This run uses the ASAP7 PDK with modified .lib files. The gates' delay, capacitance and power values were changed, so the results differ from those of the original ASAP7. The other PDK files (.lef, .gds, wire RC) are unchanged.

File: config.mk
export PLATFORM = asap7
export DESIGN_NAME = pattern_editor
export DESIGN_NICKNAME = d
export VERILOG_FILES = /design/src/rtl/sequencer_pkg.sv /design/src/rtl/button_debouncer.sv /design/src/rtl/pattern_editor.sv
export SDC_FILE = /design/constraint.sdc
export NUM_CORES = 1
export LEC_CHECK = 0
export ABC_AREA = 1
export ABC_CLOCK_PERIOD_IN_PS = 450
export BUFFER_PORTS_ARGS = -buffer_cell BUFx3_ASAP7_75t_R
export CORE_UTILIZATION = 35
export CORNER = TC
export DETAILED_ROUTE_END_ITERATION = 8
export PLACE_DENSITY = 0.61
export SLEW_MARGIN = 20
export SYNTH_ARGS = -nofsm -noshare
export SYNTH_HDL_FRONTEND = slang
export SYNTH_HIERARCHICAL = 1
export SYNTH_MINIMUM_KEEP_SIZE = 0
export SYNTH_SLANG_ARGS = --single-unit
export TC_NLDM_LIB_FILES = /design/modified/asap7sc7p5t_AO_RVT_TT_nldm_211120.lib /design/modified/asap7sc7p5t_INVBUF_RVT_TT_nldm_220122.lib /design/modified/asap7sc7p5t_OA_RVT_TT_nldm_211120.lib /design/modified/asap7sc7p5t_SIMPLE_RVT_TT_nldm_211120.lib /design/modified/asap7sc7p5t_SEQ_RVT_TT_nldm_220123.lib
export TNS_END_PERCENT = 20
File: constraint.sdc
# times in ps, capacitances in fF
create_clock -name clk -period 450 [get_ports clk]
set_input_delay 22.5 -clock clk [delete_from_list [all_inputs] [get_ports clk]]
set_output_delay 22.5 -clock clk [all_outputs]
set_load 1 [all_outputs]
File: src/rtl/sequencer_pkg.sv
// Shared types for the step-sequencer blocks: note encoding, editor FSM
// states and the index of each front-panel button.
package sequencer_pkg;

  localparam int NOTE_W = 4;
  typedef logic [NOTE_W-1:0] note_t;
  localparam note_t NOTE_REST = '0;

  typedef enum logic {
    IDLE,
    CLEAR
  } editor_state_e;

  typedef enum int unsigned {
    BTN_CLEAR = 0,
    BTN_NEXT  = 1,
    BTN_PREV  = 2,
    BTN_UP    = 3,
    BTN_DOWN  = 4
  } btn_idx_e;

  localparam int NUM_BTN = 5;

endpackage

File: src/rtl/button_debouncer.sv
// Two-flop synchronizer plus counting debouncer for one raw push button;
// emits a single-cycle press pulse on each debounced rising edge.
module button_debouncer #(
  parameter int DEBOUNCE_CYCLES = 4
) (
  input  logic clk,
  input  logic rst,
  input  logic btn_i,
  output logic press_o
);

  localparam int CNT_W = (DEBOUNCE_CYCLES > 1) ? $clog2(DEBOUNCE_CYCLES) : 1;

  logic             sync1_q, sync2_q;
  logic             stable_q, stable_d;
  logic             press_q, press_d;
  logic [CNT_W-1:0] cnt_q, cnt_d;

  // NOTE: every always_comb output gets a default first so no path leaves it unassigned (no latch).
  always_comb begin
    cnt_d    = '0;
    stable_d = stable_q;
    press_d  = 1'b0;
    if (sync2_q != stable_q) begin
      if (cnt_q == CNT_W'(DEBOUNCE_CYCLES - 1)) begin
        stable_d = sync2_q;
        press_d  = sync2_q;
      end else begin
        cnt_d = cnt_q + CNT_W'(1);
      end
    end
  end

  // NOTE: sequential state uses <= so every flop samples pre-edge values.
  always_ff @(posedge clk or posedge rst) begin
    if (rst) begin
      sync1_q  <= 1'b0;
      sync2_q  <= 1'b0;
      stable_q <= 1'b0;
      press_q  <= 1'b0;
      cnt_q    <= '0;
    end else begin
      sync1_q  <= btn_i;
      sync2_q  <= sync1_q;
      stable_q <= stable_d;
      press_q  <= press_d;
      cnt_q    <= cnt_d;
    end
  end

  assign press_o = press_q;

endmodule

File: src/rtl/pattern_editor.sv
// Five-button step-pattern editor: moves a cursor over NUM_BEATS pitch
// nibbles, bumps the note under it, and sweeps the whole pattern on clear.
module pattern_editor
  import sequencer_pkg::*;
#(
  parameter int CLK_FREQ    = 12_000_000,
  parameter int NUM_BEATS   = 16,
  parameter int DEBOUNCE_MS = 10
) (
  input  logic                         clk,
  input  logic                         rst,
  input  logic                         btn_next,
  input  logic                         btn_prev,
  input  logic                         btn_up,
  input  logic                         btn_down,
  input  logic                         btn_clear,
  output logic [NUM_BEATS*NOTE_W-1:0]  beats,
  output logic [$clog2(NUM_BEATS)-1:0] cursor,
  output logic                         busy
);

  localparam int DEBOUNCE_CYCLES = (CLK_FREQ / 1000) * DEBOUNCE_MS;
  localparam int CUR_W           = $clog2(NUM_BEATS);

  logic [NUM_BTN-1:0] btn_raw;
  logic [NUM_BTN-1:0] press;

  assign btn_raw[BTN_CLEAR] = btn_clear;
  assign btn_raw[BTN_NEXT]  = btn_next;
  assign btn_raw[BTN_PREV]  = btn_prev;
  assign btn_raw[BTN_UP]    = btn_up;
  assign btn_raw[BTN_DOWN]  = btn_down;

  for (genvar g = 0; g < NUM_BTN; g++) begin : g_btn
    button_debouncer #(
      .DEBOUNCE_CYCLES(DEBOUNCE_CYCLES)
    ) u_debouncer (
      .clk    (clk),
      .rst    (rst),
      .btn_i  (btn_raw[g]),
      .press_o(press[g])
    );
  end

  editor_state_e               state_q;
  logic [NUM_BEATS*NOTE_W-1:0] beats_q;
  logic [CUR_W-1:0]            cursor_q;
  logic [CUR_W-1:0]            sweep_idx_q;
  logic                        busy_q;
  note_t                       cur_note;

  assign cur_note = beats_q[int'(cursor_q)*NOTE_W +: NOTE_W];

  // Press pulses are acted on only in IDLE, so anything arriving mid-sweep is dropped.
  always_ff @(posedge clk or posedge rst) begin
    if (rst) begin
      state_q     <= IDLE;
      beats_q     <= '0;
      cursor_q    <= '0;
      sweep_idx_q <= '0;
      busy_q      <= 1'b0;
    end else begin
      case (state_q)
        IDLE: begin
          if (press[BTN_CLEAR]) begin
            state_q     <= CLEAR;
            busy_q      <= 1'b1;
            sweep_idx_q <= '0;
          end else if (press[BTN_NEXT]) begin
            cursor_q <= cursor_q + CUR_W'(1);
          end else if (press[BTN_PREV]) begin
            cursor_q <= cursor_q - CUR_W'(1);
          end else if (press[BTN_UP]) begin
            beats_q[int'(cursor_q)*NOTE_W +: NOTE_W] <= cur_note + note_t'(1);
          end else if (press[BTN_DOWN]) begin
            beats_q[int'(cursor_q)*NOTE_W +: NOTE_W] <= cur_note - note_t'(1);
          end
        end
        CLEAR: begin
          beats_q[int'(sweep_idx_q)*NOTE_W +: NOTE_W] <= NOTE_REST;
          if (sweep_idx_q == CUR_W'(NUM_BEATS - 1)) begin
            state_q     <= IDLE;
            busy_q      <= 1'b0;
            cursor_q    <= '0;
            sweep_idx_q <= '0;
          end else begin
            sweep_idx_q <= sweep_idx_q + CUR_W'(1);
          end
        end
        default: state_q <= IDLE;
      endcase
    end
  end

  assign beats  = beats_q;
  assign cursor = cursor_q;
  assign busy   = busy_q;

endmodule

File: asap7_excerpts/config.mk
# Some lines of asap7/config.mk
# The design's config.mk overrides what is set with ?=.
export DONT_USE_CELLS          = *x1p*_ASAP7* *xp*_ASAP7*
export DONT_USE_CELLS          += SDF* ICG*
export IO_PLACER_H             ?= M4
export IO_PLACER_V             ?= M5
export PLACE_DENSITY ?= 0.60
export MIN_ROUTING_LAYER       ?= M2
export MIN_CLK_ROUTING_LAYER   ?= M4
export MAX_ROUTING_LAYER       ?= M7
File: asap7_excerpts/tech.lef
# Some lines of asap7/lef/asap7_tech_1x_201209.lef
LAYER M1
  TYPE ROUTING ;
  DIRECTION VERTICAL ;
  PITCH 0.036 ;
  WIDTH 0.018 ;
END M1
LAYER M2
  TYPE ROUTING ;
  DIRECTION HORIZONTAL ;
  WIDTH 0.018 ;
  PITCH 0.045 0.036 ;
END M2
LAYER M3
  TYPE ROUTING ;
  DIRECTION VERTICAL ;
  PITCH 0.036 ;
  WIDTH 0.018 ;
END M3
LAYER M4
  TYPE ROUTING ;
  DIRECTION HORIZONTAL ;
  PITCH 0.048 ;
  WIDTH 0.024 ;
END M4
LAYER M5
  TYPE ROUTING ;
  DIRECTION VERTICAL ;
  PITCH 0.048 ;
  WIDTH 0.024 ;
END M5
LAYER M6
  TYPE ROUTING ;
  DIRECTION HORIZONTAL ;
  PITCH 0.064 ;
  WIDTH 0.032 ;
END M6
LAYER M7
  TYPE ROUTING ;
  DIRECTION VERTICAL ;
  PITCH 0.064 ;
  WIDTH 0.032 ;
  TYPE ROUTING ;
  DIRECTION VERTICAL ;
END M7
# Some lines of asap7/lef/asap7sc7p5t_28_R_1x_220121a.lef
SITE asap7sc7p5t
  CLASS CORE ;
  SIZE 0.054 BY 0.270 ;
END asap7sc7p5t
File: asap7_excerpts/setRC.tcl
# Some lines of asap7/setRC.tcl
# Resistance in kohm and capacitance in fF, per um of wire. Final timing uses extracted values instead.
set_layer_rc -layer M2 -resistance 4.62311E-02 -capacitance 1.84542E-01
set_layer_rc -layer M3 -resistance 3.63251E-02 -capacitance 1.53955E-01
set_layer_rc -layer M4 -resistance 2.03083E-02 -capacitance 1.89434E-01
set_layer_rc -layer M5 -resistance 1.93005E-02 -capacitance 1.71593E-01
set_layer_rc -layer M6 -resistance 1.18619E-02 -capacitance 1.76146E-01
set_layer_rc -layer M7 -resistance 1.25311E-02 -capacitance 1.47030E-01
set_wire_rc -signal -resistance 3.23151E-02 -capacitance 1.73323E-01
set_wire_rc -clock -resistance 5.13971E-02 -capacitance 1.44549E-01
File: asap7_excerpts/modified/cells.lib
/* modified .lib (not the original values) */
/* Excerpt of the modified library that the flow read. Cells: for some kinds of gate, the type with
   the most total area after synthesis of run 1. It also covers part of the worst setup path after
   synthesis of run 1. Delay tables are given for some arcs of that path, cut to the rows and
   columns near its slews and loads. The other tables are samples, cut to their first index points.
   Units and nominal conditions, the same in each file, are given once. Other cells, attributes and
   tables are omitted. */
/* /design/modified/asap7sc7p5t_AO_RVT_TT_nldm_211120.lib (modified) */
library (asap7sc7p5t_AO_RVT_TT_nldm_211120) {
  delay_model : table_lookup;
  capacitive_load_unit (1,ff);
  leakage_power_unit : "1pW";
  time_unit : "1ps";
  voltage_unit : "1V";
  nom_voltage : 0.7;
  lu_table_template (delay_template_7x7_x1) {
    variable_1 : input_net_transition;
    variable_2 : total_output_net_capacitance;
  }
  cell (AO21x2_ASAP7_75t_R) {
    area : 0.10206;
    pin (Y) {
      direction : output;
      function : "(A1 * A2) + (B)";
      max_capacitance : 92.16;
      timing () {
        related_pin : "A1";
        timing_sense : positive_unate;
        timing_type : combinational;
        cell_rise (delay_template_7x7_x1) {
          index_1 ("5, 10, 20, 40");
          index_2 ("1.44, 2.88");
          values ( \
            "27.3837, 32.3244", \
            "28.9306, 33.8627", \
            "31.9382, 36.8456", \
            "37.0969, 42.1334" \
          );
        }
      }
    }
    pin (A1) {
      direction : input;
      capacitance : 0.662043;
    }
    pin (A2) {
      direction : input;
      capacitance : 0.680442;
    }
    pin (B) {
      direction : input;
      capacitance : 0.681211;
    }
  }
  cell (AO32x1_ASAP7_75t_R) {
    area : 0.11664;
    leakage_power () {
      value : 134.411;
    }
    pin (Y) {
      direction : output;
      function : "(A1 * A2 * A3) + (B1 * B2)";
      max_capacitance : 46.08;
    }
    pin (A1) {
      direction : input;
      capacitance : 0.597855;
    }
    pin (A2) {
      direction : input;
      capacitance : 0.496078;
    }
    pin (A3) {
      direction : input;
      capacitance : 0.553739;
    }
    pin (B1) {
      direction : input;
      capacitance : 0.527231;
    }
    pin (B2) {
      direction : input;
      capacitance : 0.477348;
    }
  }
}
/* /design/modified/asap7sc7p5t_INVBUF_RVT_TT_nldm_220122.lib (modified) */
library (asap7sc7p5t_INVBUF_RVT_TT_nldm_211120) {
  lu_table_template (delay_template_7x7_x1) {
    variable_1 : input_net_transition;
    variable_2 : total_output_net_capacitance;
  }
  cell (BUFx6f_ASAP7_75t_R) {
    area : 0.1458;
    leakage_power () {
      value : 646.65;
    }
    pin (Y) {
      direction : output;
      function : "A";
      max_capacitance : 184.32;
      timing () {
        related_pin : "A";
        timing_sense : positive_unate;
        timing_type : combinational;
        cell_rise (delay_template_7x7_x1) {
          index_1 ("10, 20, 40");
          index_2 ("5.76, 11.52");
          values ( \
            "16.9528, 20.7855", \
            "19.919, 23.7358", \
            "24.4716, 28.3304" \
          );
        }
      }
    }
    pin (A) {
      direction : input;
      capacitance : 1.03447;
    }
  }
  cell (INVx1_ASAP7_75t_R) {
    area : 0.04374;
    leakage_power () {
      value : 100.271;
    }
    pin (Y) {
      direction : output;
      function : "!A";
      max_capacitance : 46.08;
    }
    pin (A) {
      direction : input;
      capacitance : 0.526939;
    }
  }
  cell (INVx3_ASAP7_75t_R) {
    area : 0.0729;
    pin (Y) {
      direction : output;
      function : "!A";
      max_capacitance : 92.16;
      timing () {
        related_pin : "A";
        timing_sense : negative_unate;
        timing_type : combinational;
        cell_rise (delay_template_7x7_x1) {
          index_1 ("40, 80, 160");
          index_2 ("2.88, 5.76");
          values ( \
            "22.0364, 29.9337", \
            "29.7949, 40.6478", \
            "40.2063, 55.4708" \
          );
        }
      }
    }
    pin (A) {
      direction : input;
      capacitance : 1.50183;
    }
  }
}
/* /design/modified/asap7sc7p5t_OA_RVT_TT_nldm_211120.lib (modified) */
library (asap7sc7p5t_OA_RVT_TT_nldm_211120) {
  lu_table_template (delay_template_7x7_x1) {
    variable_1 : input_net_transition;
    variable_2 : total_output_net_capacitance;
  }
  cell (OAI21x1_ASAP7_75t_R) {
    area : 0.11664;
    leakage_power () {
      value : 204.524;
    }
    pin (Y) {
      direction : output;
      function : "(!A1 * !A2) + (!B)";
      max_capacitance : 46.08;
      timing () {
        related_pin : "A2";
        timing_sense : negative_unate;
        timing_type : combinational;
        cell_rise (delay_template_7x7_x1) {
          index_1 ("40, 80, 160");
          index_2 ("0.72, 1.44, 2.88");
          values ( \
            "22.9245, 27.6214, 36.0017", \
            "29.548, 35.2819, 45.8249", \
            "38.6956, 46.5482, 59.9771" \
          );
        }
      }
    }
    pin (A1) {
      direction : input;
      capacitance : 0.978912;
    }
    pin (A2) {
      direction : input;
      capacitance : 0.838197;
    }
    pin (B) {
      direction : input;
      capacitance : 1.10061;
    }
  }
}
/* /design/modified/asap7sc7p5t_SIMPLE_RVT_TT_nldm_211120.lib (modified) */
library (asap7sc7p5t_SIMPLE_RVT_TT_nldm_211120) {
  lu_table_template (delay_template_7x7_x1) {
    variable_1 : input_net_transition;
    variable_2 : total_output_net_capacitance;
  }
  power_lut_template (power_template_7x7_x1) {
    variable_1 : input_transition_time;
    variable_2 : total_output_net_capacitance;
  }
  cell (AND2x2_ASAP7_75t_R) {
    area : 0.08748;
    pin (Y) {
      direction : output;
      function : "(A * B)";
      max_capacitance : 92.16;
      timing () {
        related_pin : "A";
        timing_sense : positive_unate;
        timing_type : combinational;
        cell_rise (delay_template_7x7_x1) {
          index_1 ("5, 10, 20");
          index_2 ("1.44, 2.88");
          values ( \
            "16.2859, 19.289", \
            "17.3011, 20.2952", \
            "19.2359, 22.2248" \
          );
        }
      }
    }
    pin (A) {
      direction : input;
      capacitance : 0.492993;
    }
    pin (B) {
      direction : input;
      capacitance : 0.536848;
    }
  }
  cell (AND3x1_ASAP7_75t_R) {
    area : 0.08748;
    leakage_power () {
      value : 91.6916;
    }
    pin (Y) {
      direction : output;
      function : "(A * B * C)";
      max_capacitance : 46.08;
    }
    pin (A) {
      direction : input;
      capacitance : 0.60155;
    }
    pin (B) {
      direction : input;
      capacitance : 0.564075;
    }
    pin (C) {
      direction : input;
      capacitance : 0.563336;
    }
  }
  cell (FAx1_ASAP7_75t_R) {
    area : 0.20412;
    leakage_power () {
      value : 239.774;
    }
    pin (CON) {
      direction : output;
      function : "(!A * !B) + (!A * !CI) + (!B * !CI)";
      max_capacitance : 46.08;
      timing () {
        related_pin : "A";
        timing_sense : negative_unate;
        timing_type : combinational;
        cell_rise (delay_template_7x7_x1) {
          index_1 ("5, 10");
          index_2 ("0.72, 1.44");
          values ( \
            "25.841, 33.4213", \
            "27.9934, 35.6461" \
          );
        }
      }
    }
    pin (SN) {
      direction : output;
      function : "(A * B * !CI) + (A * !B * CI) + (!A * B * CI) + (!A * !B * !CI)";
      max_capacitance : 46.08;
    }
    pin (A) {
      direction : input;
      capacitance : 2.11927;
    }
    pin (B) {
      direction : input;
      capacitance : 2.31618;
    }
    pin (CI) {
      direction : input;
      capacitance : 1.73357;
    }
  }
  cell (NAND2x1_ASAP7_75t_R) {
    area : 0.08748;
    leakage_power () {
      value : 167.873;
    }
    pin (Y) {
      direction : output;
      function : "(!A) + (!B)";
      max_capacitance : 46.08;
      internal_power () {
        related_pin : "B";
        rise_power (power_template_7x7_x1) {
          index_1 ("5, 10, 20");
          index_2 ("0.72, 1.44");
          values ( \
            "0.345133, 0.358862", \
            "0.331555, 0.342312", \
            "0.318123, 0.326308" \
          );
        }
      }
    }
    pin (A) {
      direction : input;
      capacitance : 0.92087;
    }
    pin (B) {
      direction : input;
      capacitance : 0.921008;
    }
  }
  cell (NAND2x2_ASAP7_75t_R) {
    area : 0.1458;
    pin (Y) {
      direction : output;
      function : "(!A) + (!B)";
      max_capacitance : 92.16;
      timing () {
        related_pin : "B";
        timing_sense : negative_unate;
        timing_type : combinational;
        cell_rise (delay_template_7x7_x1) {
          index_1 ("5, 10, 20");
          index_2 ("2.88, 5.76, 11.52");
          values ( \
            "9.54275, 14.4167, 23.8956", \
            "10.9435, 15.7624, 25.2721", \
            "13.8738, 18.6971, 28.1654" \
          );
        }
      }
    }
    pin (A) {
      direction : input;
      capacitance : 1.78751;
    }
    pin (B) {
      direction : input;
      capacitance : 1.89675;
    }
  }
  cell (NOR2x1_ASAP7_75t_R) {
    area : 0.08748;
    leakage_power () {
      value : 164.126;
    }
    pin (Y) {
      direction : output;
      function : "(!A * !B)";
      max_capacitance : 46.08;
      timing () {
        related_pin : "A";
        timing_sense : negative_unate;
        timing_type : combinational;
        cell_fall (delay_template_7x7_x1) {
          index_1 ("10, 20, 40");
          index_2 ("0.72, 1.44, 2.88, 5.76");
          values ( \
            "8.48831, 10.4889, 14.3492, 22.0661", \
            "11.0654, 13.3057, 17.2507, 24.8375", \
            "14.6685, 17.8118, 22.7327, 30.6055" \
          );
        }
      }
      internal_power () {
        related_pin : "B";
        rise_power (power_template_7x7_x1) {
          index_1 ("5, 10, 20");
          index_2 ("0.72, 1.44, 2.88");
          values ( \
            "0.234923, 0.239528, 0.242836", \
            "0.227475, 0.23456, 0.236525", \
            "0.222362, 0.226136, 0.230331" \
          );
        }
      }
    }
    pin (A) {
      direction : input;
      capacitance : 1.04141;
    }
    pin (B) {
      direction : input;
      capacitance : 1.05787;
    }
  }
  cell (OR4x1_ASAP7_75t_R) {
    area : 0.10206;
    leakage_power () {
      value : 139.458;
    }
    pin (Y) {
      direction : output;
      function : "(A) + (B) + (C) + (D)";
      max_capacitance : 46.08;
      timing () {
        related_pin : "A";
        timing_sense : positive_unate;
        timing_type : combinational;
        cell_rise (delay_template_7x7_x1) {
          index_1 ("5, 10, 20");
          index_2 ("0.72, 1.44");
          values ( \
            "17.4105, 21.3652", \
            "19.5969, 23.533", \
            "23.3571, 27.2955" \
          );
        }
      }
    }
    pin (A) {
      direction : input;
      capacitance : 0.631946;
    }
    pin (B) {
      direction : input;
      capacitance : 0.584966;
    }
    pin (C) {
      direction : input;
      capacitance : 0.580644;
    }
    pin (D) {
      direction : input;
      capacitance : 0.601266;
    }
  }
  cell (TIEHIx1_ASAP7_75t_R) {
    area : 0.04374;
    leakage_power () {
      value : 0.815455;
    }
    pin (H) {
      direction : output;
      function : "1";
    }
  }
  cell (XOR2x2_ASAP7_75t_R) {
    area : 0.16038;
    leakage_power () {
      value : 270.403;
    }
    pin (Y) {
      direction : output;
      function : "(A * !B) + (!A * B)";
      max_capacitance : 92.16;
      timing () {
        related_pin : "A";
        timing_sense : positive_unate;
        timing_type : combinational;
        when : "!B";
        cell_rise (delay_template_7x7_x1) {
          index_1 ("5, 10, 20");
          index_2 ("1.44, 2.88, 5.76");
          values ( \
            "22.3974, 26.1959, 32.7059", \
            "23.5703, 27.3662, 33.8761", \
            "25.7451, 29.5233, 36.0105" \
          );
        }
      }
    }
    pin (A) {
      direction : input;
      capacitance : 0.893212;
    }
    pin (B) {
      direction : input;
      capacitance : 0.94287;
    }
  }
}
/* /design/modified/asap7sc7p5t_SEQ_RVT_TT_nldm_220123.lib (modified) */
library (asap7sc7p5t_SEQ_RVT_TT_nldm_220123) {
  lu_table_template (delay_template_7x7) {
    variable_1 : input_net_transition;
    variable_2 : total_output_net_capacitance;
  }
  power_lut_template (passive_power_template_7x1) {
    variable_1 : input_transition_time;
  }
  cell (DFFASRHQNx1_ASAP7_75t_R) {
    area : 0.37908;
    leakage_power () {
      value : 522.285;
    }
    pin (QN) {
      direction : output;
      function : "IQN";
      max_capacitance : 46.08;
      timing () {
        related_pin : "CLK";
        timing_sense : non_unate;
        timing_type : rising_edge;
        cell_fall (delay_template_7x7) {
          index_1 ("5, 10");
          index_2 ("1.44, 2.88, 5.76");
          values ( \
            "71.5036, 82.6758, 99.1937", \
            "73.6252, 84.8028, 101.321" \
          );
        }
      }
    }
    pin (CLK) {
      direction : input;
      capacitance : 0.55085;
      internal_power () {
        when : "(!D * !RESETN * !SETN * !QN)";
        rise_power (passive_power_template_7x1) {
          index_1 ("5, 10, 20");
          values ( \
            "0.280365, 0.277313, 0.272189" \
          );
        }
      }
    }
    pin (D) {
      direction : input;
      capacitance : 0.668398;
    }
    pin (RESETN) {
      direction : input;
      capacitance : 0.88035;
    }
    pin (SETN) {
      direction : input;
      capacitance : 1.28455;
    }
    ff (IQN,IQNN) {
      clear : "!SETN";
      clocked_on : "CLK";
      next_state : "!D";
      preset : "!RESETN";
    }
  }
}
# results with the modified .lib
# == Word level (Yosys, flattened, before mapping) ==
# Index checks and enable logic that the tools add are counted.
# word_totals
output_inout_bits,69
input_bits,7
reg_bits,179
ramBits,0
mem_count,0
mem_bits_ro,0
elab_cells,118
latchBits,0
# op_classes
order_cmp,0
div_mod_pow,0
add_sub_neg,12
n_mux,43
n_bitwise,1
eq_ne,18
shift,6
reduce_logical,8
mul,0
# ops
operator,count
64-bit two-way mux,5
64-bit bitwise mux,3
17-bit two-way mux,10
64-bit case mux with 2 select lines,1
"4-bit by 33-bit variable shift with 64-bit output, first input constant",2
4-bit by 33-bit indexed part select with 64-bit output,2
"17-bit by 1-bit adder with 17-bit output, second input constant",5
"17-bit equality test, second input constant",5
6-bit negator with 33-bit output,2
"4-bit by 33-bit indexed part select with 64-bit output, first input constant",1
64-bit by 7-bit indexed part select with 4-bit output,1
4-bit two-way mux,6
4-bit case mux with 2 select lines,2
1-bit two-way mux,14
"4-bit by 1-bit adder with 4-bit output, second input constant",3
2-bit AND reduction,6
"4-bit by 1-bit subtractor with 4-bit output, second input constant",2
"2-bit inequality test, second input constant",3
"3-bit by 1-bit inequality test with 1-bit output, second input constant",2
1-bit inequality test,5
"4-bit equality test, second input constant",1
"2-bit by 1-bit inequality test with 1-bit output, second input constant",2
1-bit case mux with 2 select lines,2
4-bit AND reduction,1
2 further kinds,2

# == Depth between registers and ports, before layout ==
# Gate-level depths: netlist of run 1.
# depth
word_depth,10
depth_mapped,17

# == By module ==
# Netlist of run 1, hierarchy kept.
# by_module_without_submodules
module,area_each_um2,cells_per_inst,n_inst,seq_area_each_um2
button_debouncer,18.181,126,5,7.961
pattern_editor,81.881,641,1,28.052

# == Worst setup path before layout of run 1 ==
# OpenSTA, ideal clock, no wires.
# synth_path
kind,reg-to-reg
from,register cursor_q[0] (netlist: cursor[0])
to,register beats_q[23] (netlist: beats[23])
n_path_buf,1
setup_ps,27.0
t_arrival_ps,339.9
path_stages_with_launch,15
period_less_slack_ps,366.9
path_slack_ps,83.1
cell_sequence,DFFASRHQNx1 -> INVx3 -> NAND2x1 -> OAI21x1 -> NOR2x1 -> INVx2 -> NAND2x1 -> NAND2x2 -> NOR2x2 -> NAND2x2 -> NAND2x1 -> NAND3x1 -> AND2x2 -> BUFx6f -> AO21x2
# synth_between
elab_chain_cells,10
elab_cells_between_ends,15
cone_classes,add/sub (3); shift (4); mux (8)
# synth_lines
item,line_no,rtl
"start, declared",pattern_editor.sv:47,logic [CUR_W-1:0] cursor_q;
"start signal, assigned",pattern_editor.sv:70,cursor_q <= cursor_q + CUR_W'(1);
"start signal, assigned",pattern_editor.sv:72,cursor_q <= cursor_q - CUR_W'(1);
64-bit by 7-bit indexed part select with 4-bit output,pattern_editor.sv:52,assign cur_note = beats_q[int'(cursor_q)*NOTE_W +: NOTE_W];
4-bit by 1-bit subtractor with 4-bit output,pattern_editor.sv:76,beats_q[int'(cursor_q)*NOTE_W +: NOTE_W] <= cur_note - note_t'(1);
4-bit by 33-bit indexed part select with 64-bit output,pattern_editor.sv:76,
64-bit bitwise mux,pattern_editor.sv:76,
64-bit two-way mux,pattern_editor.sv:75,end else if (press[BTN_DOWN]) begin
64-bit two-way mux (*),pattern_editor.sv:73,end else if (press[BTN_UP]) begin
64-bit two-way mux (*),pattern_editor.sv:71,end else if (press[BTN_PREV]) begin
64-bit two-way mux (*),pattern_editor.sv:69,end else if (press[BTN_NEXT]) begin
64-bit two-way mux (*),pattern_editor.sv:65,if (press[BTN_CLEAR]) begin
64-bit case mux with 2 select lines (*),pattern_editor.sv:63,case (state_q)
"end signal, assigned by index",pattern_editor.sv:74,beats_q[int'(cursor_q)*NOTE_W +: NOTE_W] <= cur_note + note_t'(1);
"end signal, assigned by index",pattern_editor.sv:76,
"end, declared",pattern_editor.sv:46,logic [NUM_BEATS*NOTE_W-1:0] beats_q;
# Mark *: on every way between the ends. The rest lies on a longest branch, timed or not. The select of a mux whose other input is x is not followed.
# A chain may end at the register's enable or synchronous reset.

# == Final worst setup path of run 1 ==
# layout_path
from,register cursor_q[1] (netlist: cursor[1])
to,register beats_q[38] (netlist: beats[38])
# Same word-level chain as after synthesis.

# == Use of the excerpt's cells after synthesis of run 1 ==
# synth_cells_by_type
lib_cell,count,area_um2
DFFASRHQNx1,179,67.855
NOR2x1,230,20.120
NAND2x1,229,20.033
INVx1,175,7.654
AND3x1,61,5.336
NAND2x2,34,4.957
AND2x2,43,3.762
XOR2x2,20,3.208
OAI21x1,21,2.449
AO32x1,18,2.100
BUFx6f,10,1.458
AO21x2,11,1.123
TIEHIx1,6,0.262
FAx1,1,0.204
OR4x1,1,0.102
INVx3,1,0.073
types not in the excerpt (24),231,32.091
all cells,1271,172.788

# == Cell delays on the worst setup path before layout of run 1 ==
# OpenSTA, ideal clock, no wires.
# synth_path_start
kind,reg-to-reg
launch_clk_at_ps,0.0
# synth_path_arcs
lib_cell,arc,edges,input_slew_ps,fanout,output_load_fF,cell_delay_ps,out_arrival_ps
DFFASRHQNx1,CLK -> QN,rise -> fall,0.0,2,3.52,84.2,84.2
INVx3,A -> Y,fall -> rise,51.9,4,3.89,27.4,111.6
NAND2x1,B -> Y,rise -> fall,31.4,8,7.36,28.2,139.8
OAI21x1,A2 -> Y,fall -> rise,41.5,1,1.00,25.0,164.9
NOR2x1,A -> Y,rise -> fall,29.3,2,2.38,18.3,183.1
INVx2,A -> Y,fall -> rise,20.4,1,0.92,12.6,195.8
NAND2x1,A -> Y,rise -> fall,13.1,1,1.90,10.6,206.4
NAND2x2,B -> Y,fall -> rise,13.3,5,7.85,20.2,226.6
NOR2x2,B -> Y,rise -> fall,34.2,2,3.10,15.3,241.8
NAND2x2,B -> Y,fall -> rise,17.2,3,3.01,13.3,255.1
NAND2x1,B -> Y,rise -> fall,17.9,1,1.20,9.5,264.6
NAND3x1,A -> Y,fall -> rise,11.0,2,1.06,10.8,275.5
AND2x2,A -> Y,rise -> rise,19.1,2,1.70,19.6,295.1
BUFx6f,A -> Y,rise -> rise,10.8,10,6.62,17.8,312.8
AO21x2,A1 -> Y,rise -> rise,12.6,1,0.67,27.1,339.9
# synth_path_end
t_arrival_ps,339.9
required_ps,423.0
path_slack_ps,83.1

# results with the modified .lib
==> metrics.txt, run 1 <==
clock latency on the worst-skew pair 72 ps; status finished, final reports clean; synth-to-layout area growth 17.2%; number of fill cells 2407; Worst EP required 487 ps; grt ovf 0; critical path arrival 477 ps; final slew viol count 0; Yosys cell types 40; YS warnings 37; total track usage 7.84%; crit path from cursor[1]; routability cong. between 0.5 and 0.6; CP Capture Point beats[38]; Cells after DPL 1673; ANT nets after route 0; R2R setup slack 10 ps; worst reg-to-reg path cell count 14; Sum Neg Setup Slack 0 ps; Core Area just under 500 µm²; Design Area, Final 202 µm²; wire per inst around 2.2 µm; routed wire length 3.74 mm; most frequent cells in the layout NOR2x1 (230), NAND2x1 (229), DFFASRHQNx1 (179), TIEHIx1 (179), INVx1 (173); Avg Inst Size Synth ~0.14 µm²; Multi-input gate area between 90 and 100 µm²; commonest non-fill, non-tap cell in the layout NOR2x1; top_reg_cell synth DFFASRHQNx1; TritonCTS clock tree done; Yosys reg bits between 150 and 200; Post-Syn Area 173 µm²; RSZ-0062 raised after global routing no; pwr dens 5320 mW/mm²; drt drc 0; Critical Path End Type register; CTS H-tree depth 4; largest net degree at the start of global routing 39; hpwl dp 2.93 mm; Rows slightly above 80; Synth Instances 1271; first-pass GRT wire length 5.75 mm; worst vdd ir 0.00310 V; drt initial violations ~210; CTS root buffer BUFx8; Post-DP Area 190 µm²; Sequential Area approximately 68 µm²; Port Buffers 75; vias in the first global route approximately 10000; Layout Utilization 41.8%; Worst R2R Start cursor[1]; Inserted Diodes 0; DR vias/cell between 6 and 7; leakage power ~0.25 µW; CP Launch Type register; final net count 1561; Final Setup Violations 0; Max Freq 2270 MHz; postcts setup bufs 0; Vias 11200; Tcrit/Tclk final 97.8%; Int Power 767 µW; proportion of layout cells with a drive suffix above 1 between 20% and 30%; MaxCap Viol Count 0; Non-Filler Instances around 1700; clock share of power 68.3%; number of CTS-inserted buffers 17; Final Critical Period roughly 440 ps; clock-pin slew of the registers on the worst-case setup and hold paths 20 ps; DR pass1 iterations 4; Crit Path Max Fanout 17; switching power a little over 300 µW; Hold Violations, Final 0; Clock Sinks 179; Setup CP Type register to register; fraction of the yosys area taken by sequential cells approximately two fifths; sequential share of power around a quarter; Worst Slack Setup Final between 10 and 15 ps; relative slew slack a little over two fifths; Critical R2R Capture beats[38]; Comb power frac 5.1%; sw frac 28.8%; skew final 8.01 ps; area of the die 587 µm²; clk buf depth 2; async set-reset flop share out of synthesis 100%; Ports 76; Worst-Margin Slew 182 ps; min-delay worst type primary input to async pin; Die X roughly 24 µm; Initial Util 35.7%; Setup WS pre-CTS 23.5 ps; DIE HEIGHT 24.2 µm
## what timing repair did
action | in CTS | in global routing
endpoints found under the setup margin | 0 | 13
hold buffers | 23 | 0
resized for setup | 0 | 2
endpoints found under the hold margin | 116 | 0
## Yosys cell counts (5+ instances only)
cell type / n / area [µm²]
NOR2x1: 230 / 20.1
NAND2x1: 229 / 20.0
DFFASRHQNx1: 179 / 67.9
INVx1: 175 / 7.65
NAND3x1: 68 / 10.9
AND3x1: 61 / 5.34
AND2x2: 43 / 3.76
NAND2x2: 34 / 4.96
NOR2x2: 29 / 4.23
OAI21x1: 21 / 2.45
XOR2x2: 20 / 3.21
AO32x1: 18 / 2.10
INVx2: 15 / 0.875
NOR3x1: 15 / 2.41
XNOR2x1: 15 / 2.62
XNOR2x2: 15 / 2.41
AO21x1: 14 / 1.22
AO21x2: 11 / 1.12
BUFx6f: 10 / 1.46
BUFx2: 9 / 0.656
BUFx3: 8 / 0.700
OA21x2: 8 / 0.816
TIEHIx1: 6 / 0.262
AND2x4: 5 / 0.729
AND4x2: 5 / 0.583
AO22x2: 5 / 0.729
## registers in the layout, summed over array words and instances, names as in the netlist
name                        cells
g_btn.u_debouncer/cnt_q        85
g_btn.u_debouncer/stable_q      5
g_btn.u_debouncer/press_o       5
state_q                         1
sweep_idx_q                     4
g_btn.u_debouncer/sync1_q       5
busy                            1
g_btn.u_debouncer/sync2_q       5
beats                          64
cursor                          4
## worst min path at each step
| stage | from | endpoint | depth (start not counted) |
|---|---|---|---|
| detailed placement | btn_prev | g_btn[2].u_debouncer/sync1_q | 1 |
| global route | btn_up | g_btn[3].u_debouncer/sync1_q | 5 |
| CTS | btn_up | g_btn[3].u_debouncer/sync1_q | 5 |
| finish | rst | state_q | 4 |
| global placement | btn_prev | g_btn[2].u_debouncer/sync1_q | 1 |
| floorplan | btn_clear | g_btn[0].u_debouncer/sync1_q | 0 |
## through the flow
step / hold WS, ps / total power (µW)
after floorplan: 9.74 / 334
after global placement: 23.1 / 341
after detailed placement: 23.1 / 344
after CTS: 0.227 / 1090
after global routing: 1.38 / 1100
final: 5.12 / 1080
## critical path, stage by stage (launching register included)
cell	delay [ps]
DFFASRHQNx1	80
BUFx6f	31
INVx8	40
NOR2x2	31
AOI21x1	27
NAND2x1	16
NAND3x2	21
NAND2x2	22
NAND2x2	17
NAND2x1	12
NAND2x2	15
NOR2x1	16
NOR3x1	31
NAND2x1	14
OAI21x1	13
## logic make-up after synthesis
logic type / after synthesis / synth area share (%)
xor+xnor: 51 / 4.87
simple gates: 726 / 42.9
flops: 179 / 39.3
compound gates: 85 / 5.48
other cells: 6 / 0.152
fa+ha+maj: 1 / 0.118
buf+inv: 223 / 7.20
## layout make-up
cell class / count / share of cell area [%]
Tap cell: 162 / 2.33
Clock buffer: 17 / 2.62
Timing Repair Buffer: 121 / 5.26
Inverter: 192 / 4.34
Clock inverter: 15 / 2.50
Multi-Input combinational cell: 863 / 45.6
Tie cell: 179 / 3.87
Sequential cell: 179 / 33.5
## metal layers
layer / vias up / GRT usage (%) / wire length [µm]
M1: 4247 / - / -
M3: 497 / 16.2 / 1900
M5: 0 / 1.55 / 69
M2: 6435 / 18.5 / 1470
M6: 0 / 0 / 0
M7: - / 0 / 0
M4: 62 / 1.99 / 295
## power groups by stage
stage / registers [µW] / logic, µW / clock network (µW)
2_1_floorplan: 294 / 40.0 / 0
3_3_place_gp: 294 / 47.2 / 0
3_5_place_dp: 294 / 49.8 / 0
4_1_cts: 288 / 54.8 / 745
5_1_grt: 287 / 58.2 / 759
6_report: 287 / 54.6 / 736
Note: power is estimated with default switching activity, not from simulation.
==> run 2: changes to the inputs <==
--- a/config.mk
+++ b/config.mk
@@ -5,13 +5,14 @@
 export SDC_FILE = /design/constraint.sdc
 export NUM_CORES = 1
 export LEC_CHECK = 0
-export ABC_AREA = 1
-export ABC_CLOCK_PERIOD_IN_PS = 450
+export ABC_AREA = 0
+export ABC_CLOCK_PERIOD_IN_PS = 430
 export BUFFER_PORTS_ARGS = -buffer_cell BUFx3_ASAP7_75t_R
 export CORE_UTILIZATION = 35
 export CORNER = TC
 export DETAILED_ROUTE_END_ITERATION = 8
 export PLACE_DENSITY = 0.61
+export REMOVE_ABC_BUFFERS = 1
 export SLEW_MARGIN = 20
 export SYNTH_ARGS = -nofsm -noshare
 export SYNTH_HDL_FRONTEND = slang
==> constraint.sdc (replaced) <==
# times in ps, capacitances in fF
create_clock -name clk -period 430 [get_ports clk]
set_input_delay 21.5 -clock clk [delete_from_list [all_inputs] [get_ports clk]]
set_output_delay 21.5 -clock clk [all_outputs]
set_load 1 [all_outputs]
# results with the modified .lib
==> run 2 against run 1 <==
The flow now finishes with violations (setup timing). Non-clock buffer count up 66. Hold slack better by 10 ps. Synthesized area is 17% lower. Clock power down 14%. First-iteration DRC count rose by 32%. Cell count down 13%. Global-route usage barely moved.
==> metrics.txt, run 2 <==
Setup CP Type register to register; M3 usage 15.8% (-0.39 points); MaxCap Viol Count 0 (unchanged); first-pass GRT wire length 5.04 mm (-12%); ranking of synthesized cells by area DFFASRHQNx1 (47%), INVx1 (4.9%), AND3x1 (4.8%); clock share of power 64.0% (-4.3 points); TritonCTS clock tree done; CTS H-tree depth 4 (unchanged); RSZ-0062 raised after global routing yes; worst vdd ir 0.00424 V (+37%); main combinational cell family by area after synthesis simple AND/OR/NAND/NOR gates; final net count 1343 (-14%); DIE HEIGHT 22.2 µm (-8.1%); Hold Violations, Final 0 (unchanged); Vias 10500 (-6.3%); switching power 251 µW (-19%); DR vias/cell 7.04 (+8.2%); failing checks setup timing; max reg flops 85 (unchanged); Final Critical Period 450 ps (+10.3 ps); complex-gate fraction of the synthesized area 16.1% (+11 points); busiest grt layer M2; wire per inst 2.17 µm (+0.20%); top-count cell post-synth DFFASRHQNx1; crit path buf inv count 5 (+3); vias in the first global route 9456 (-7.7%); Final Setup Violations 46 (+46); synth-to-layout area growth 22.4%; fraction of the yosys area taken by sequential cells 47.3% (+8.0 points); M2 global-route usage 18.8% (+0.33 points); Comb power frac 5.6% (+0.5 points); Post-Syn Area 143 µm² (-17%); routability cong. 0.589 (+0.94%); Worst-Margin Slew 137 ps (-45.5 ps); Setup WS pre-CTS -20.5 ps (-44.0 ps); DR pass1 iterations 4 (unchanged); Initial Util 35.6% (-0.13 points); Inserted Diodes 0 (unchanged); Layout Utilization 43.5% (+1.7 points); Die X 22.2 µm (-8.1%); routed wire length 3.24 mm (-13%); Yosys cell types 39 (-2.5%); Core Area 404 µm² (-17%); Sum Neg Setup Slack -528 ps (-528 ps); Crit Path Max Fanout 8 (-9); adder-cell share of the synthesized area 0.142% (+0.024 points); skew final 5.81 ps (-2.20 ps); most flop-heavy register g_btn.u_debouncer/cnt_q; most common cell type on the critical path BUFx6f; Post-synth top cells DFFASRHQNx1 (179), INVx1 (161), AND3x1 (78), OR3x1 (59), AO21x1 (52); status complete, but fails checks; final slew viol count 0 (unchanged); Critical Path, Cell by Cell BUFx3, BUFx6f, BUFx6f, OA211x2, OR4x1, AO32x1, BUFx3, AND3x1, AO21x1, XNOR2x2, BUFx6f, OAI22x1; Synth Instances 999 (-21%); slowest stage delay, CP 69 ps (-10 ps); YS warnings 37 (unchanged); Max Freq 2220 MHz (-2.3%); Ports 76 (unchanged); sequential share of power 30.5% (+3.9 points); M4 Use GR 2.10% (+0.11 points); proportion of layout cells with a drive suffix above 1 28.0% (+5.6 points); clock-pin slew of the registers on the worst-case setup and hold paths 17 ps (-3 ps); number of CTS-inserted buffers 17 (unchanged); Worst Slack Setup Final -20.3 ps (-30.3 ps); sw frac 25.4% (-3.4 points); XOR/XNOR share of the synthesized area 3.69% (-1.2 points); top_reg_cell synth DFFASRHQNx1; cell family with most CP delay compound AO/OA/AOI/OAI gates; Tcrit/Tclk final 105% (+7.0 points); Avg Inst Size Synth 0.144 µm² (+5.6%); CP Launch Type register; number of fill cells 1998 (-17%); Yosys reg bits 179 (unchanged); clk buf depth 2 (unchanged); drt initial violations 283 (+32%); async set-reset flop share out of synthesis 100% (unchanged); relative slew slack 57.2% (+14 points); Rows 74 (-8.6%); largest net degree at the start of global routing 54 (+38%); post-synth top area share 47.3% (+8.0 points); slowest CP cell DFFASRHQNx1; leakage power 0.229 µW (-10%); simple-gate share of the synthesized area 24.8% (-18 points); pwr dens 5630 mW/mm² (+5.8%); Design Power 989 µW (-8.2%); Critical Path End Type register; clock latency on the worst-skew pair 75 ps (+3 ps); most frequent cells in the layout DFFASRHQNx1 (179), TIEHIx1 (179), INVx1 (158), BUFx3 (134), AND3x1 (78); R2R setup slack -20 ps (-30 ps); Clock Sinks 179 (unchanged); area of the die 495 µm² (-16%); Port Buffers 75 (unchanged); Int Power 738 µW (-3.8%); critical path arrival 495 ps (+18 ps); CTS root buffer BUFx4; ANT nets after route 0 (unchanged); hpwl dp 2.43 mm (-17%); cell taking the most area after synthesis DFFASRHQNx1; total track usage 7.84% (about the same); min-delay worst type primary input to async pin; grt ovf 0 (unchanged); drt drc 0 (unchanged); Worst EP required 474 ps (-12 ps)
## run 2: path summary, 6_finish.rpt
| check | start | to | cells after the start |
|---|---|---|---|
| setup / recovery | cursor[1] | beats[46] | 12 |
| hold reg to reg | g_btn[1].u_debouncer/sync1_q | g_btn[1].u_debouncer/sync2_q | 1 |
| setup reg to reg | cursor[1] | beats[46] | 12 |
| max in group asynchronous | rst | beats[40] | 6 |
| hold / removal | rst | state_q | 5 |
| min in group clk | btn_up | g_btn[3].u_debouncer/sync1_q | 6 |
## run 2: area by class of cell
class | count | area [µm²] | share of cell area (%)
clock inverters | 9 | 1.81 | 1.03
tie cells | 179 | 7.83 | 4.46
flip-flops and latches | 179 | 67.9 | 38.6
multi-input cells | 607 | 64.3 | 36.6
repair buffers | 187 | 17.3 | 9.83
well taps | 148 | 4.32 | 2.46
clock buffers | 23 | 4.97 | 2.83
inverters | 164 | 7.29 | 4.15
## run 2: through the flow
stage | std cells | hold slack [ps] | instance area [µm²]
2_1_floorplan | 1129 | 8.74 | 147
3_3_place_gp | 1420 | 22.1 | 165
3_5_place_dp | 1427 | 22.1 | 166
4_1_cts | 1495 | 3.21 | 176
5_1_grt | 1496 | 9.95 | 176
6_report | 1496 | 15.2 | 176
## run 2: worst min-delay path, delay by kind of cell
family | cells | cell delay, ps
buffers and inverters | 5 | 110
## run 2: logic make-up (layout without fill, tap and decap cells)
kind of cell | after synthesis | in the layout
xor+xnor | 33 | 33
compound gates | 193 | 193
fa+ha+maj | 1 | 1
simple gates | 380 | 380
buf+inv | 207 | 383
other cells | 6 | 179
flops | 179 | 179
## run 2: power groups by stage
| stage | clock, µW | combinational (µW) | sequential (µW) |
|---|---|---|---|
| after floorplan | 0 | 37.4 | 309 |
| after global placement | 0 | 44.0 | 309 |
| after detailed placement | 0 | 48.4 | 309 |
| after CTS | 638 | 54.7 | 302 |
| after global routing | 654 | 58.3 | 302 |
| final | 633 | 55.0 | 302 |
## run 2: metal layers
| metal | wire, µm | part of all wire (%) |
|---|---|---|
| M2 | 1280 | 40 |
| M3 | 1630 | 50 |
| M4 | 274 | 8.5 |
| M5 | 52 | 1.6 |
| M6 | 0 | 0 |
| M7 | 5 | 0.15 |
## run 2: timing repair
item / in CTS / in global routing
pin swaps: 7 / 11
endpoints found under the setup margin: 48 / 58
setup buffers: 6 / 0
hold buffers: 28 / 1
gates cloned: 2 / 0
endpoints found under the hold margin: 102 / 1
resized for setup: 9 / 1
==> run 3: changes to the inputs <==
--- a/config.mk
+++ b/config.mk
@@ -11,7 +11,7 @@
 export CORE_UTILIZATION = 35
 export CORNER = TC
 export DETAILED_ROUTE_END_ITERATION = 8
-export PLACE_DENSITY = 0.61
+export PLACE_DENSITY_LB_ADDON = 0.25
 export REMOVE_ABC_BUFFERS = 1
 export SLEW_MARGIN = 20
 export SYNTH_ARGS = -nofsm -noshare
# results with the modified .lib
==> run 3 against run 2 <==
Highest routed layer is now M5. Cell area grew 0.35%. The flow still finishes with violations (setup timing). Total power shrank 4.6%. Sequential share of layout area shrank 0.13 points. Maximum frequency grew 0.34%. Routed wire length grew 0.59%. Sequential cell count is the same. Cell count shrank 0.20%. Hold slack lost 9.6 ps. Sequential power is essentially flat. Clock power shrank 7.1%.
==> metrics.txt, run 3 (synthesis results as in run 2) <==
clk buf depth 2 (unchanged); clock latency on the worst-skew pair 76 ps (+2 ps); grt ovf 0 (unchanged); Hold Violations, Final 0 (unchanged); MaxCap Viol Count 0 (unchanged); CTS H-tree depth 4 (unchanged); Core Area 404 µm² (unchanged); critical path arrival 495 ps (about the same); Crit Path Max Fanout 8 (unchanged); ANT nets after route 0 (unchanged); vias in the first global route 9426 (-0.32%); Die X 22.2 µm (unchanged); drt drc 0 (unchanged); DR pass1 iterations 4 (unchanged); clock share of power 62.3% (-1.7 points); Comb power frac 5.8% (+0.2 points); Vias 10500 (-0.057%); Worst EP required 476 ps (+2 ps); synth-to-layout area growth 22.8%; TritonCTS clock tree done; DIE HEIGHT 22.2 µm (unchanged); Critical Path End Type register; clock-pin slew of the registers on the worst-case setup and hold paths 17 ps (about the same); Rows 74 (unchanged); Final Critical Period 449 ps (-1.53 ps); final slew viol count 0 (unchanged); most frequent cells in the layout DFFASRHQNx1 (179), TIEHIx1 (179), INVx1 (159), BUFx3 (131), AND3x1 (78); DR vias/cell 7.05 (+0.14%); Initial Util 35.6% (unchanged); Ports 76 (unchanged); final net count 1340 (-0.22%); Worst Slack Setup Final -18.7 ps (+1.53 ps); Design Area, Final 176 µm² (+0.35%); Inserted Diodes 0 (unchanged); routed wire length 3.26 mm (+0.59%); Design Power 944 µW (-4.6%); failing checks setup timing; hpwl dp 2.47 mm (+1.6%); switching power 279 µW (+11%); status complete, but fails checks; min-delay worst type primary input to async pin; most common cell type on the critical path BUFx3; Post-DP Area 165 µm² (-0.33%); total track usage 8.03% (+0.19 points); Critical Path, Cell by Cell BUFx3, OA211x2, OR4x1, AO32x1, BUFx3, AND3x1, AO21x1, XNOR2x2, BUFx6f, OAI22x1; leakage power 0.228 µW (-0.14%); Max Freq 2230 MHz (+0.34%); skew final 5.93 ps (+0.120 ps); Tcrit/Tclk final 104% (-0.36 points); first-pass GRT wire length 5.11 mm (+1.5%); max reg flops 85 (unchanged); largest net degree at the start of global routing 46 (-15%); M4 Routed Length 224 µm (-18%); wire per inst 2.18 µm (+0.79%); slowest stage delay, CP 90 ps (+21 ps); Setup CP Type register to register; routability cong. 0.588 (about the same); Final Setup Violations 47 (+2.2%); CTS root buffer BUFx4; CP Launch Type register; sequential share of power 31.9% (+1.4 points); number of fill cells 2046 (+2.4%); drt initial violations 218 (-23%); DR WL M3 1.67 mm (+2.8%); M2 Routed Length 1.30 mm (+1.8%); worst vdd ir 0.00296 V (-30%); RSZ-0062 raised after global routing yes; crit path buf inv count 3 (-2); Port Buffers 75 (unchanged); pwr dens 5360 mW/mm² (-4.9%); cell family with most CP delay compound AO/OA/AOI/OAI gates; number of CTS-inserted buffers 17 (unchanged); slowest CP cell DFFASRHQNx1; Layout Utilization 43.7% (+0.15 points); most flop-heavy register g_btn.u_debouncer/cnt_q; relative slew slack 27.7% (-30 points); sw frac 29.5% (+4.2 points); Int Power 665 µW (-9.9%); area of the die 495 µm² (unchanged); Clock Sinks 179 (unchanged); Worst-Margin Slew 231 ps (+94.6 ps); proportion of layout cells with a drive suffix above 1 27.7% (-0.24 points)
-- run 3: changes by cell type in the layout (fill, tap and decap cells not counted), sizes merged --
cell     before  now
INV         169  168
BUF         210  202
CKINVDC       4   10
-- run 3: metal layers --
layer / global-route usage, % / share of wire, %
M2: 18.8 / 40
M3: 16.7 / 51
M4: 1.70 / 6.9
M5: 1.86 / 1.8
M6: 0 / 0
M7: 0 / 0
-- run 3: cell type report --
class / count / area, µm² / area share (%)
Clock buffer: 18 / 3.81 / 2.16
Clock inverter: 14 / 3.86 / 2.19
Inverter: 164 / 7.28 / 4.13
Multi-Input combinational cell: 607 / 64.3 / 36.5
Sequential cell: 179 / 67.9 / 38.5
Tap cell: 148 / 4.32 / 2.45
Tie cell: 179 / 7.83 / 4.44
Timing Repair Buffer: 184 / 17.0 / 9.65
-- run 3: worst paths after layout --
kind	end	depth (start not counted)	start	slack [ps]
max reg2reg	beats[42]	10	cursor[0]	-19
max	beats[42]	10	cursor[0]	-19
min	busy	4	rst	6
min in group clk	g_btn[4].u_debouncer/sync1_q	6	btn_down	14
min reg2reg	g_btn[2].u_debouncer/sync2_q	1	g_btn[2].u_debouncer/sync1_q	59
max in group asynchronous	beats[23]	5	rst	300
-- run 3: worst reg2reg max path, stage delays in order (launching register included) --
cell and delay (ps):
DFFASRHQNx1 90, BUFx3 29, OA211x2 48, OR4x1 50, AO32x1 56, BUFx3 24, AND3x1 14, AO21x1 31
XNOR2x2 34, BUFx6f 22, OAI22x1 22
-- run 3: metrics by stage --
| stage | std cells | setup WS, ps | hold WS [ps] | setup TNS [ps] |
|---|---|---|---|---|
| after floorplan | 1129 | -237 | 8.74 | -13401 |
| after global placement | 1415 | -14.7 | 22.0 | -449 |
| after detailed placement | 1421 | -16.5 | 22.1 | -545 |
| after CTS | 1492 | -13.1 | 8.16 | -319 |
| after global routing | 1493 | -28.3 | 3.92 | -929 |
| final | 1493 | -18.7 | 5.55 | -507 |
-- run 3: power groups by stage --
| stage | clock [µW] | combinational (µW) | sequential (µW) |
|---|---|---|---|
| 6_report | 588 | 55.0 | 301 |
| 5_1_grt | 612 | 58.4 | 301 |
| 4_1_cts | 595 | 54.7 | 302 |
| 3_5_place_dp | 0 | 48.2 | 309 |
| 3_3_place_gp | 0 | 44.6 | 309 |
| 2_1_floorplan | 0 | 37.4 | 309 |
-- run 3: repair_timing --
action,4_1_cts,5_1_grt
hold endpoints to repair,93,0
gates cloned,1,0
resized for setup,4,1
pin swaps,17,2
hold buffers,29,0
setup buffers,9,1
setup endpoints to repair,47,50
